`src/rtl/cal_pkg.sv`:
```
// Shared constants and helpers for the calibration sample averager.
package cal_pkg;

    localparam int NUM_CH = 4;

    // Sum of 2^log2_n samples of w bits never exceeds w + log2_n signed bits.
    function automatic int acc_w(input int w, input int log2_n);
        return w + log2_n;
    endfunction

endpackage

```
`src/rtl/cal_sample_averager_if.sv`:
```
// Sample/snapshot bus of the calibration averager; CAL_AVG_PEAK_EN adds ptp0..ptp3.
interface cal_sample_averager_if #(
    parameter int W = 16
);
    logic                sample_valid;
    logic signed [W-1:0] adc0;
    logic signed [W-1:0] adc1;
    logic signed [W-1:0] adc2;
    logic signed [W-1:0] adc3;
    logic                snap_req;
    logic signed [W-1:0] avg0;
    logic signed [W-1:0] avg1;
    logic signed [W-1:0] avg2;
    logic signed [W-1:0] avg3;
    logic                snap_fresh;
    logic [7:0]          blocks;
`ifdef CAL_AVG_PEAK_EN
    logic [W-1:0]        ptp0;
    logic [W-1:0]        ptp1;
    logic [W-1:0]        ptp2;
    logic [W-1:0]        ptp3;
`endif

    modport master (
        output sample_valid, adc0, adc1, adc2, adc3, snap_req,
`ifdef CAL_AVG_PEAK_EN
        input  ptp0, ptp1, ptp2, ptp3,
`endif
        input  avg0, avg1, avg2, avg3, snap_fresh, blocks
    );

    modport slave (
        input  sample_valid, adc0, adc1, adc2, adc3, snap_req,
`ifdef CAL_AVG_PEAK_EN
        output ptp0, ptp1, ptp2, ptp3,
`endif
        output avg0, avg1, avg2, avg3, snap_fresh, blocks
    );

endinterface

```
`src/rtl/cal_avg_channel.sv`:
```
// One channel: boxcar accumulator with block-end shift; CAL_AVG_PEAK_EN adds max/min tracking.
module cal_avg_channel
    import cal_pkg::*;
#(
    parameter int W      = 16,
    parameter int LOG2_N = 4
) (
    input  logic                clk,
    input  logic                rst,
    input  logic                i_valid,
    input  logic                i_last,
`ifdef CAL_AVG_PEAK_EN
    input  logic                i_first,
    output logic [W-1:0]        o_ptp,
`endif
    input  logic signed [W-1:0] i_adc,
    output logic signed [W-1:0] o_avg
);

    localparam int ACC_W = acc_w(W, LOG2_N);

    logic signed [ACC_W-1:0] r_acc;
    logic signed [ACC_W-1:0] w_sum;

    // Arithmetic shift floors toward -inf; the result always fits in W bits.
    function automatic logic signed [W-1:0] blk_avg(input logic signed [ACC_W-1:0] s);
        return W'(s >>> LOG2_N);
    endfunction

    assign w_sum = r_acc + ACC_W'(i_adc);
    assign o_avg = blk_avg(w_sum);

    always_ff @(posedge clk) begin
        if (rst) begin
            r_acc <= '0;
        end else if (i_valid) begin
            r_acc <= i_last ? '0 : w_sum;
        end
    end

`ifdef CAL_AVG_PEAK_EN
    logic signed [W-1:0] r_max;
    logic signed [W-1:0] r_min;
    logic signed [W-1:0] w_max;
    logic signed [W-1:0] w_min;

    function automatic logic [W-1:0] sat_ptp(input logic signed [W-1:0] hi,
                                             input logic signed [W-1:0] lo);
        logic signed [W:0] d;
        d = {hi[W-1], hi} - {lo[W-1], lo};
        return d[W] ? {W{1'b1}} : d[W-1:0];
    endfunction

    assign w_max = (i_first || i_adc > r_max) ? i_adc : r_max;
    assign w_min = (i_first || i_adc < r_min) ? i_adc : r_min;
    assign o_ptp = sat_ptp(w_max, w_min);

    always_ff @(posedge clk) begin
        if (rst) begin
            r_max <= '0;
            r_min <= '0;
        end else if (i_valid) begin
            r_max <= w_max;
            r_min <= w_min;
        end
    end
`endif

endmodule

```
`src/rtl/cal_sample_averager.sv`:
```
// Four-channel block averager with tear-free snapshot on snap_req; CAL_AVG_PEAK_EN adds peak-to-peak.
module cal_sample_averager
    import cal_pkg::*;
#(
    parameter int W      = 16,
    parameter int LOG2_N = 4
) (
    input  logic            clk,
    input  logic            rst,
    cal_sample_averager_if.slave bus
);

    localparam int N     = 1 << LOG2_N;
    localparam int CNT_W = (LOG2_N > 0) ? LOG2_N : 1;

    typedef struct packed {
        logic signed [W-1:0] avg;
`ifdef CAL_AVG_PEAK_EN
        logic [W-1:0]        ptp;
`endif
    } snap_t;

    logic [CNT_W-1:0]    r_cnt;
    logic [7:0]          r_blocks;
    logic                r_pend_fresh;
    logic                r_snap_fresh;
    snap_t               r_pend [NUM_CH];
    snap_t               r_snap [NUM_CH];
    snap_t               w_res  [NUM_CH];
    logic signed [W-1:0] w_adc  [NUM_CH];
    logic signed [W-1:0] w_avg  [NUM_CH];
    logic                w_last;
    logic                w_blk_end;

    assign w_adc[0]  = bus.adc0;
    assign w_adc[1]  = bus.adc1;
    assign w_adc[2]  = bus.adc2;
    assign w_adc[3]  = bus.adc3;
    assign w_last    = (r_cnt == CNT_W'(N - 1));
    assign w_blk_end = bus.sample_valid & w_last;

`ifdef CAL_AVG_PEAK_EN
    logic [W-1:0] w_ptp [NUM_CH];
    logic         w_first;
    assign w_first = (r_cnt == '0);
`endif

    for (genvar g = 0; g < NUM_CH; g++) begin : g_ch
        cal_avg_channel #(
            .W      (W),
            .LOG2_N (LOG2_N)
        ) u_ch (
            .clk     (clk),
            .rst     (rst),
            .i_valid (bus.sample_valid),
            .i_last  (w_last),
`ifdef CAL_AVG_PEAK_EN
            .i_first (w_first),
            .o_ptp   (w_ptp[g]),
`endif
            .i_adc   (w_adc[g]),
            .o_avg   (w_avg[g])
        );
    end

    always_comb begin
        for (int i = 0; i < NUM_CH; i++) begin
            w_res[i]     = '0;
            w_res[i].avg = w_avg[i];
`ifdef CAL_AVG_PEAK_EN
            w_res[i].ptp = w_ptp[i];
`endif
        end
    end

    always_ff @(posedge clk) begin
        if (rst) begin
            r_cnt        <= '0;
            r_blocks     <= '0;
            r_pend_fresh <= 1'b0;
            r_snap_fresh <= 1'b0;
        end else begin
            if (bus.sample_valid) begin
                r_cnt <= w_last ? '0 : r_cnt + 1'b1;
            end
            if (w_blk_end) begin
                r_blocks     <= r_blocks + 8'd1;
                r_pend_fresh <= 1'b1;
            end
            // A snapshot consumes freshness, even one completing this very cycle.
            if (bus.snap_req) begin
                r_snap_fresh <= w_blk_end | r_pend_fresh;
                r_pend_fresh <= 1'b0;
            end
        end
    end

    always_ff @(posedge clk) begin
        for (int i = 0; i < NUM_CH; i++) begin
            if (rst) begin
                r_pend[i] <= '0;
                r_snap[i] <= '0;
            end else begin
                if (w_blk_end) begin
                    r_pend[i] <= w_res[i];
                end
                if (bus.snap_req) begin
                    r_snap[i] <= w_blk_end ? w_res[i] : r_pend[i];
                end
            end
        end
    end

    assign bus.avg0       = r_snap[0].avg;
    assign bus.avg1       = r_snap[1].avg;
    assign bus.avg2       = r_snap[2].avg;
    assign bus.avg3       = r_snap[3].avg;
    assign bus.snap_fresh = r_snap_fresh;
    assign bus.blocks     = r_blocks;
`ifdef CAL_AVG_PEAK_EN
    assign bus.ptp0       = r_snap[0].ptp;
    assign bus.ptp1       = r_snap[1].ptp;
    assign bus.ptp2       = r_snap[2].ptp;
    assign bus.ptp3       = r_snap[3].ptp;
`endif

endmodule

```
`src/flat_wrapper.sv`:
```
// flat-port wrapper written by rule: the top's interface ports become plain ports
module cal_sample_averager_flat import cal_pkg::*;
#(
    parameter int W      = 16,
    parameter int LOG2_N = 4
)
  (clk, rst, bus_sample_valid, bus_adc0, bus_adc1, bus_adc2, bus_adc3, bus_snap_req, bus_avg0, bus_avg1, bus_avg2, bus_avg3, bus_snap_fresh, bus_blocks);
  cal_sample_averager_if #(.W(W)) bus_i ();
  input  logic clk;
  input  logic rst;
  input wire logic [$bits(bus_i.sample_valid)-1:0] bus_sample_valid;
  input wire logic [$bits(bus_i.adc0)-1:0] bus_adc0;
  input wire logic [$bits(bus_i.adc1)-1:0] bus_adc1;
  input wire logic [$bits(bus_i.adc2)-1:0] bus_adc2;
  input wire logic [$bits(bus_i.adc3)-1:0] bus_adc3;
  input wire logic [$bits(bus_i.snap_req)-1:0] bus_snap_req;
  output wire logic [$bits(bus_i.avg0)-1:0] bus_avg0;
  output wire logic [$bits(bus_i.avg1)-1:0] bus_avg1;
  output wire logic [$bits(bus_i.avg2)-1:0] bus_avg2;
  output wire logic [$bits(bus_i.avg3)-1:0] bus_avg3;
  output wire logic [$bits(bus_i.snap_fresh)-1:0] bus_snap_fresh;
  output wire logic [$bits(bus_i.blocks)-1:0] bus_blocks;
  assign bus_i.sample_valid = bus_sample_valid;
  assign bus_i.adc0 = bus_adc0;
  assign bus_i.adc1 = bus_adc1;
  assign bus_i.adc2 = bus_adc2;
  assign bus_i.adc3 = bus_adc3;
  assign bus_i.snap_req = bus_snap_req;
  assign bus_avg0 = bus_i.avg0;
  assign bus_avg1 = bus_i.avg1;
  assign bus_avg2 = bus_i.avg2;
  assign bus_avg3 = bus_i.avg3;
  assign bus_snap_fresh = bus_i.snap_fresh;
  assign bus_blocks = bus_i.blocks;
  cal_sample_averager #(.W(W), .LOG2_N(LOG2_N)) u_core (.clk(clk), .rst(rst), .bus(bus_i));
endmodule
```
`config.mk`:
```
export PLATFORM = ihp-sg13g2
export DESIGN_NAME = cal_sample_averager_flat
export DESIGN_NICKNAME = d
export VERILOG_FILES = /design/src/rtl/cal_pkg.sv /design/src/rtl/cal_sample_averager_if.sv /design/src/rtl/cal_avg_channel.sv /design/src/rtl/cal_sample_averager.sv /design/src/flat_wrapper.sv
export SDC_FILE = /design/constraint.sdc
export NUM_CORES = 1
export LEC_CHECK = 0
export BUFFER_PORTS_ARGS = -buffer_cell sg13g2_buf_2
export CAP_MARGIN = 20
export CELL_PAD_IN_SITES_DETAIL_PLACEMENT = 1
export CELL_PAD_IN_SITES_GLOBAL_PLACEMENT = 1
export CORE_MARGIN = 20
export CORE_UTILIZATION = 43
export CTS_CLUSTER_DIAMETER = 50
export DETAILED_ROUTE_END_ITERATION = 8
export PLACE_DENSITY = 0.84
export RECOVER_POWER = 100
export SLEW_MARGIN = 15
export SYNTH_ARGS = -nofsm -noshare
export SYNTH_HDL_FRONTEND = slang
export SYNTH_HIERARCHICAL = 1
export SYNTH_SLANG_ARGS = --single-unit
```
`constraint.sdc`:
```
create_clock -name clk -period 1.55 [get_ports clk]
set_input_delay 0.31 -clock clk [delete_from_list [all_inputs] [get_ports clk]]
set_output_delay 0.31 -clock clk [all_outputs]
set_load 0.02 [all_outputs]
```
==> flow_summary.ini, run 1 <==
[grt]
grt_pass1_wl_um = 132300
grt_busiest_layer = Metal2
use_metal3_pct = 17.67
grt_use_metal2_pct = 36.11
grt_pass1_vias = 17856
antenna_found_initial = 0
grt_use_metal4_pct = 1.306
grt_usage_pct = 13.23
grt_max_degree = 9
overflow = 0

[routing]
drt_iter0_markers = 1341
antenna_left = 0
wl_metal4_um = 7465
vias = 18194
drtPass1Iterations = 5
wl_per_cell_um = 32.30
route.metal3.wl_um = 34140
wl_um = 92140
via_per_inst = 6.377
wl_metal2_um = 50480
drc = 0

[timing]
setup_viol = 188
fmax_mhz = 494.2
setup_slack_ns = -0.4734
worst_pin_slew_ns = 0.3735
final_max_slew_viol_count = 0
finalCriticalPeriod_ns = 2.023
post-route-period-util_pct = 130.5
drv_fanout = 0
rsz0062_at_grt = true
fin_tns_setup_ns = -50.63
clock-skew-final_ns = 0.01283
maxSlewHeadroom_pct = 85.11
hold_violations = 0

[synth]
ys_seq_area_share_pct = 40.70
synth_flop_cell = dfrbpq_1
synth-seq-cells = 222
netlist_area_sq_um = 26720
synth_warnings = 8
synth_cell_types = 36
syn_inst = 1835
avgSynthCellArea_sq_um = 14.56

[layout]
n_fill_cell = 4258
final_cell_mix = 622 x buf_1, 252 x o21ai_1, 222 x tiehi
multiInputGateArea_sq_um = 15810
fin_util_pct = 63.20
ff_latch_area_sq_um = 10910
layout.nets = 2883
mostFrequentLayoutCell = buf_1
fin_area_sq_um = 38680
diodes = 0
syn_to_final_growth_pct = 44.77
drive_above_1_share_pct = 23.69

[clock_network]
cts_sinks = 222
clockBufferDepth = 3
htreeDepth = 3
insertion_delay_ns = 0.35
cts-root-buf = buf_8
path_clk_slew_ns = 0.03
cts_tree = built
cts_buffers = 58

[worst_setup_path]
slowest_delay_ns = 0.25
path_max_fanout = 6
worstSetupStartpointType = flip-flop
cp.required_ns = 1.77
end_kind = flip-flop
cp_data_arrival_time_ns = 2.24
crit_type = reg -> reg
worstPathCellList = buf_1 -> o21ai_1 -> o21ai_1 -> nand3_1 -> buf_4 -> a21oi_2 -> a221oi_1 -> buf_4 -> nor4_2 -> a21o_1 -> xnor2_1 -> and3_2 -> a21oi_2 -> a21oi_1
crit_path_top_delay_cell = a221oi_1

[floorplanning]
die_area_sq_um = 83680
coreArea_sq_um = 61210
pin_count = 141
std_cell_rows = 65
n_tap_cell = 0
die_h_um = 289.3
die_w_um = 289.3
start_util_pct = 43.65

[status]
failed_checks = negative setup slack
status = finished, violations left

[placed_design]
dp_hpwl_um = 55930
dpl_cell_area_sq_um = 32340
portBuffers = 140
place_congestion = 0.5116

[hold_path]
hold_path.class = in -> reg

[job]
drv_cap = 0

[power_and_ir_drop]
p_leak_nw = 1329
power_density_nw_per_um2 = 555.0
ir_drop_v = 0.01176
cell usage after synthesis, drive strengths merged (9+ instances only):
library cell	instances	area (sq um)
a21oi	253	2339
inv	56	306.6
nand2b	40	384.7
or2	52	471.7
xnor2	73	1060
nand3b	9	114.3
nand3	19	172.4
a21o	28	355.6
dfrbpq	222	10880
a22oi	52	564.1
o21ai	252	2286
nand2	152	1103
a221oi	24	348.4
xor2	51	740.3
and3	73	927.2
nor2	174	1277
and2	26	235.9
or3	14	177.8
mux2	33	606.0
nor4	18	196.0
buf	115	1174
nor2b	24	217.7
nor3	59	593.3
cell families (layout without fill, tap and decap cells):
family,count (synthesis),count (layout),share of synthesized area (%)
simple gates,671,671,22.56
compound gates,609,609,22.06
flops,222,222,40.70
buf+inv,171,972,5.541
xor+xnor,124,124,6.736
mux,33,33,2.268
other cells,5,222,0.1358
metrics by stage:
stage               total power (W)  setup slack (ns)  instances  hold WS, ns
floorplan                   0.01002          -0.09838       2052       0.2749
global placement            0.01095           -0.3608       2586       0.2896
detailed placement          0.01111           -0.5012       2586       0.2962
CTS                         0.02096           -0.2946       2855       0.2525
global route                0.02202           -0.5587       2853       0.2628
finish                      0.02147           -0.4734       2853       0.2942
where the power goes:
group / internal, W / total, W / switching, W
sequential: 0.00817 / 0.00839 / 0.000223
clock: 0.00689 / 0.00964 / 0.00275
combinational: 0.00146 / 0.00344 / 0.00197
layout make-up:
class	count	area share, %
Sequential cell	222	28.20
Clock buffer	81	8.654
Multi-Input combinational cell	1437	40.86
Inverter	56	0.8255
Tie cell	222	4.165
Timing Repair Buffer	818	16.97
Clock inverter	17	0.3236
path summary, 6_finish.rpt:
kind,startpoint,cells past startpoint,to,slack (ns)
setup / recovery,u_core/g_ch[2].u_ch/r_acc[1],14,u_core/r_snap[2][13],-0.47
hold / removal,bus_adc3[1],4,u_core/g_ch[3].u_ch/r_acc[1],0.29
setup reg to reg,u_core/g_ch[2].u_ch/r_acc[1],14,u_core/r_snap[2][13],-0.47
hold reg to reg,u_core/r_pend[1][14],2,u_core/r_snap[1][14],0.31
sequential cells by signal (all words and copies together), names as in the netlist:
signal	cells
u_core/bus.blocks	8
u_core/bus.snap_fresh	1
u_core/g_ch.u_ch/r_acc	80
u_core/r_cnt	4
u_core/r_pend	64
u_core/r_pend_fresh	1
u_core/r_snap	64
worst max-delay path: cells and delay by family, from the launching register on:
family | cells | cell delay, ns
compound gates | 7 | 0.87
simple gates | 3 | 0.32
xor+xnor | 1 | 0.14
flops | 1 | 0.21
buf+inv | 3 | 0.36
what timing repair did:
action | 4_1_cts | 5_1_grt
pin swaps | 174 | 192
hold buffers | 0 | 0
gates cloned | 0 | 0
endpoints found under the setup margin | 182 | 201
resized for setup | 190 | 259
setup buffers | 215 | 112
per-layer routing:
metal	part of all wire (%)	up-vias
Metal3	37	1002
Metal4	8.1	16
Metal1	-	8383
Metal2	55	8793
Metal5	0.062	-
Note: power is estimated with default switching activity, not from simulation.
==> inputs of run 2 (changes only) <==
- CORE_MARGIN: 20 -> 17
- MAX_ROUTING_LAYER: not set -> Metal4
==> run 2 against run 1 <==
Effect of this change: the run still ends with negative setup slack unresolved; clock skew shrank 0.0041 ns; maximum frequency fell by 1.6%; utilization down 1.1 points; clock power down 15%; combinational power decreased by 3%; die area shrank 4.1%; sequential power about the same; flip-flop and latch count stayed put; routed wire length is 7.8% lower; count of clock-buffer cells in the layout down 12; critical path type unchanged; largest cell class unchanged.
==> flow_summary.ini, run 2 (synthesis results as in run 1) <==
[status]
status = finished, violations left
failed_checks = negative setup slack

[routing]
via_per_inst = 6.199
antenna_left = 0
vias = 17487
drtPass1Iterations = 5
wl_per_cell_um = 30.11
drt_iter0_markers = 1205
wl_um = 84950
drc = 0

[timing]
setup_viol = 187
clock-skew-final_ns = 0.008712
rsz0062_at_grt = true
hold_violations = 0
maxSlewHeadroom_pct = 83.51
setup_slack_ns = -0.5054
drv_fanout = 0
fin_tns_setup_ns = -45.70
fmax_mhz = 486.5
final_max_slew_viol_count = 0
post-route-period-util_pct = 132.6
worst_pin_slew_ns = 0.4135
finalCriticalPeriod_ns = 2.055

[layout]
syn_to_final_growth_pct = 41.88
top_regs = u_core/g_ch.u_ch/r_acc x80, u_core/r_pend x64, u_core/r_snap x64
multiInputGateArea_sq_um = 15830
n_fill_cell = 4300
layout.nets = 2852
diodes = 0
ff_latch_area_sq_um = 10910
drive_above_1_share_pct = 23.43
fin_util_pct = 62.06
final_cell_mix = 605 x buf_1, 252 x o21ai_1, 222 x tiehi
mostFrequentLayoutCell = buf_1
largest_reg_flops = 80
layout.cells.non_filler = 2821
regMostFlops = u_core/g_ch.u_ch/r_acc

[job]
drv_cap = 0

[floorplanning]
die_h_um = 283.3
die_area_sq_um = 80250
std_cell_rows = 65
coreArea_sq_um = 61090
pin_count = 141
die_w_um = 283.3
start_util_pct = 43.74
n_tap_cell = 0

[power_and_ir_drop]
ir_drop_v = 0.01890
p_leak_nw = 1356
power_w = 0.01991
power_density_nw_per_um2 = 525.1

[clock_network]
cts_sinks = 222
cts-root-buf = buf_8
cts_tree = built
clockBufferDepth = 3
postCtsHoldBufs = 0
insertion_delay_ns = 0.33
cts_buffers = 55
htreeDepth = 3
path_clk_slew_ns = 0.03

[worst_setup_path]
ff2ff_setup_slack_ns = -0.51
worst_r2r_path_depth = 14
cp_data_arrival_time_ns = 2.26
rr_endpoint = u_core/r_snap[2][8]
worstSetupStartpointType = flip-flop
path_max_fanout = 5
crit_type = reg -> reg
end_kind = flip-flop
timing.rr.start = u_core/g_ch[2].u_ch/r_acc[1]
cp.required_ns = 1.75

[hold_path]
hp-start = bus_snap_req
hold_path.class = in -> reg
hold_depth = 3
min_to = u_core/r_snap[3][0]

[grt]
grt_pass1_wl_um = 123400
antenna_found_initial = 0
grt_max_degree = 9
grt_usage_pct = 17.62
grt_pass1_vias = 17368
overflow = 0

[placed_design]
place_congestion = 0.6105
dp.cells = 2593
portBuffers = 140
dp_hpwl_um = 55500
run 2: worst max path at each step:
stage	from	end	slack, ns	depth (start not counted)
2_1_floorplan	bus_adc3[1]	u_core/r_snap[3][12]	-0.1	11
3_3_place_gp	bus_adc1[1]	u_core/r_snap[1][14]	-0.37	14
3_5_place_dp	bus_adc1[1]	u_core/r_pend[1][12]	-0.47	13
4_1_cts	u_core/g_ch[1].u_ch/r_acc[1]	u_core/r_snap[1][12]	-0.28	12
5_1_grt	u_core/g_ch[2].u_ch/r_acc[1]	u_core/r_snap[2][8]	-0.60	14
6_report	u_core/g_ch[2].u_ch/r_acc[1]	u_core/r_snap[2][8]	-0.51	14
run 2: layout make-up:
| type | count | share of cell area (%) |
|---|---|---|
| multi-input cells | 1437 | 41.74 |
| flip-flops and latches | 222 | 28.77 |
| repair buffers | 790 | 16.64 |
| clock buffers | 69 | 7.279 |
| tie cells | 222 | 4.250 |
| inverters | 56 | 0.8232 |
| clock inverters | 25 | 0.4929 |
run 2: worst max-delay path, stage by stage, from the launching register on:
cell	delay, ns
dfrbpq_1	0.22
buf_1	0.11
or2_1	0.08
a221oi_1	0.08
buf_2	0.11
o21ai_1	0.16
a21oi_2	0.11
o21ai_1	0.22
buf_1	0.13
a221oi_1	0.05
nor3_2	0.16
xnor2_1	0.12
and3_1	0.19
a21oi_1	0.11
a21oi_1	0.09
run 2: repair_timing:
item	CTS	global route
resized for setup	184	251
setup buffers	119	85
endpoints found under the setup margin	168	192
gates cloned	0	0
pin swaps	172	166
run 2: through the flow:
step	worst slack, ns	hold WS [ns]	instance area [sq um]
floorplan	-0.09838	0.2749	28380
global placement	-0.3681	0.2928	32340
detailed placement	-0.4733	0.2955	32340
CTS	-0.2756	0.2006	36870
global route	-0.6020	0.2727	37910
finish	-0.5054	0.2995	37910
run 2: per-layer routing:
metal	track usage [%]	vias to the layer above	routed length, um
Metal1	-	8316	-
Metal2	34.57	8323	47110
Metal3	17.47	848	31820
Metal4	0.8508	0	6021
Metal5	-	-	0
run 2: power breakdown:
group          total (W)  internal, W  switching, W
Sequential       0.00839      0.00817      0.000216
Clock            0.00820      0.00572       0.00247
Combinational    0.00332      0.00144       0.00188
==> inputs of run 3 (changes only) <==
- SKIP_CTS_REPAIR_TIMING: not set -> 1
==> run 3 against run 2 <==
Effect of this change: the flow still finishes with violations (negative setup slack); largest power group unchanged; die area is the same; largest cell class unchanged; sequential power about the same; critical path type unchanged; clock power about the same; global-route usage is 1.7 points lower; flip-flop and latch count unchanged.
==> flow_summary.ini, run 3 (synthesis results as in run 1) <==
[clock_network]
insertion_delay_ns = 0.33
cts_tree = built
clockBufferDepth = 3
htreeDepth = 3
cts_buffers = 55
cts-root-buf = buf_8
path_clk_slew_ns = 0.03
cts_sinks = 222

[floorplanning]
die_area_sq_um = 80250
pin_count = 141
std_cell_rows = 65
n_tap_cell = 0
die_h_um = 283.3
die_w_um = 283.3
start_util_pct = 43.74
coreArea_sq_um = 61090

[layout]
fin_area_sq_um = 37120
layout.cells.non_filler = 2757
drive_above_1_share_pct = 21.44
regMostFlops = u_core/g_ch.u_ch/r_acc
syn_to_final_growth_pct = 38.94
diodes = 0
largest_reg_flops = 80
top_regs = u_core/g_ch.u_ch/r_acc x80, u_core/r_pend x64, u_core/r_snap x64
final_cell_mix = 574 x buf_1, 252 x o21ai_1, 222 x tiehi
layout.nets = 2788
mostFrequentLayoutCell = buf_1

[timing]
final_max_slew_viol_count = 0
post-route-period-util_pct = 127.5
setup_viol = 181
maxSlewHeadroom_pct = 84.92
hold_violations = 0
fmax_mhz = 505.9
clock-skew-final_ns = 0.01062
setup_slack_ns = -0.4267
finalCriticalPeriod_ns = 1.977
worst_pin_slew_ns = 0.3781
drv_fanout = 0
rsz0062_at_grt = true

[routing]
drtPass1Iterations = 5
antenna_left = 0
via_per_inst = 6.108
drc = 0
vias = 16841
drt_iter0_markers = 1164
wl_um = 79330
wl_per_cell_um = 28.77

[power_and_ir_drop]
p_leak_nw = 1403
ir_drop_v = 0.01120
power_w = 0.01969
power_density_nw_per_um2 = 530.3

[worst_setup_path]
worstPathCellList = buf_1 -> or2_1 -> a221oi_1 -> o21ai_1 -> o21ai_1 -> o21ai_1 -> buf_1 -> o21ai_1 -> xor2_1 -> and3_1 -> a21oi_1 -> a21oi_1
end_kind = flip-flop
crit_top_cell = o21ai_1
cp_data_arrival_time_ns = 2.18
worst_r2r_path_depth = 12
crit_type = reg -> reg
crit_path_top_delay_cell = a221oi_1
cp.required_ns = 1.76
rr_endpoint = u_core/r_snap[2][7]
worstSetupStartpointType = flip-flop
path_max_fanout = 6
timing.rr.start = u_core/g_ch[2].u_ch/r_acc[1]
crit_path_start = u_core/g_ch[2].u_ch/r_acc[1]
ff2ff_setup_slack_ns = -0.43
slowest_delay_ns = 0.22

[placed_design]
dp.cells = 2593
portBuffers = 140
place_congestion = 0.6105
dp_hpwl_um = 55500
dpl_cell_area_sq_um = 32340

[grt]
grt_pass1_vias = 16628
grt_pass1_wl_um = 112800
grt_max_degree = 9
grt_usage_pct = 15.95
antenna_found_initial = 0
overflow = 0

[status]
status = finished, violations left
failed_checks = negative setup slack

[hold_path]
hp-start = bus_snap_req
hold_path.class = in -> reg
min_to = u_core/r_snap[2][0]
hold_depth = 3

[job]
drv_cap = 0
-- run 3: cell count changes in the layout (fill, tap and decap cells not counted), moves of 8 or more --
cell / before / now
a21oi_2: 179 / 163
a21oi_1: 74 / 90
buf_2: 166 / 143
buf_1: 605 / 574
buf_8: 32 / 24
-- run 3: power breakdown --
| group | internal, W | total, W | switching (W) |
|---|---|---|---|
| Combinational | 0.00134 | 0.00313 | 0.00179 |
| Clock | 0.00572 | 0.00817 | 0.00245 |
| Sequential | 0.00817 | 0.00838 | 0.000212 |
| Total | 0.0152 | 0.0197 | 0.00445 |
-- run 3: stage by stage --
step	hold WS, ns	worst slack [ns]	util [%]	setup TNS, ns
after global placement	0.2928	-0.3681	52.93	-41.90
after CTS	0.2082	-0.3380	57.77	-31.56
after floorplan	0.2749	-0.09838	-	-3.174
final	0.2876	-0.4267	60.77	-37.32
after detailed placement	0.2955	-0.4733	52.94	-57.25
after global routing	0.2728	-0.5152	60.77	-58.36
-- run 3: worst max path at each step --
stage                                end  slack, ns  cells after the start
finish               u_core/r_snap[2][7]      -0.43                     12
global route         u_core/r_snap[2][7]      -0.52                     12
CTS                  u_core/r_snap[3][9]      -0.34                     13
detailed placement  u_core/r_pend[1][12]      -0.47                     13
global placement    u_core/r_snap[1][14]      -0.37                     14
floorplan           u_core/r_snap[3][12]       -0.1                     11
-- run 3: cell type report --
| type | count | area, sq um |
|---|---|---|
| Fill cell | 4333 | 23970 |
| Inverter | 56 | 312.1 |
| Timing Repair Buffer | 726 | 5657 |
| Tie cell | 222 | 1611 |
| Sequential cell | 222 | 10900 |
| Clock inverter | 25 | 186.9 |
| Multi-Input combinational cell | 1437 | 15700 |
| Clock buffer | 69 | 2760 |
-- run 3: worst max-delay path: cells and delay by family (launching register included) --
kind,cells,cell delay (ns)
compound gates,7,0.98
buf+inv,2,0.18
simple gates,2,0.31
xor+xnor,1,0.18
flops,1,0.20
-- run 3: routing by layer --
| metal | global-route usage, % | wire length [um] |
|---|---|---|
| Metal5 | - | 0 |
| Metal4 | 0.1873 | 4703 |
| Metal3 | 16.73 | 30580 |
| Metal2 | 30.73 | 44050 |
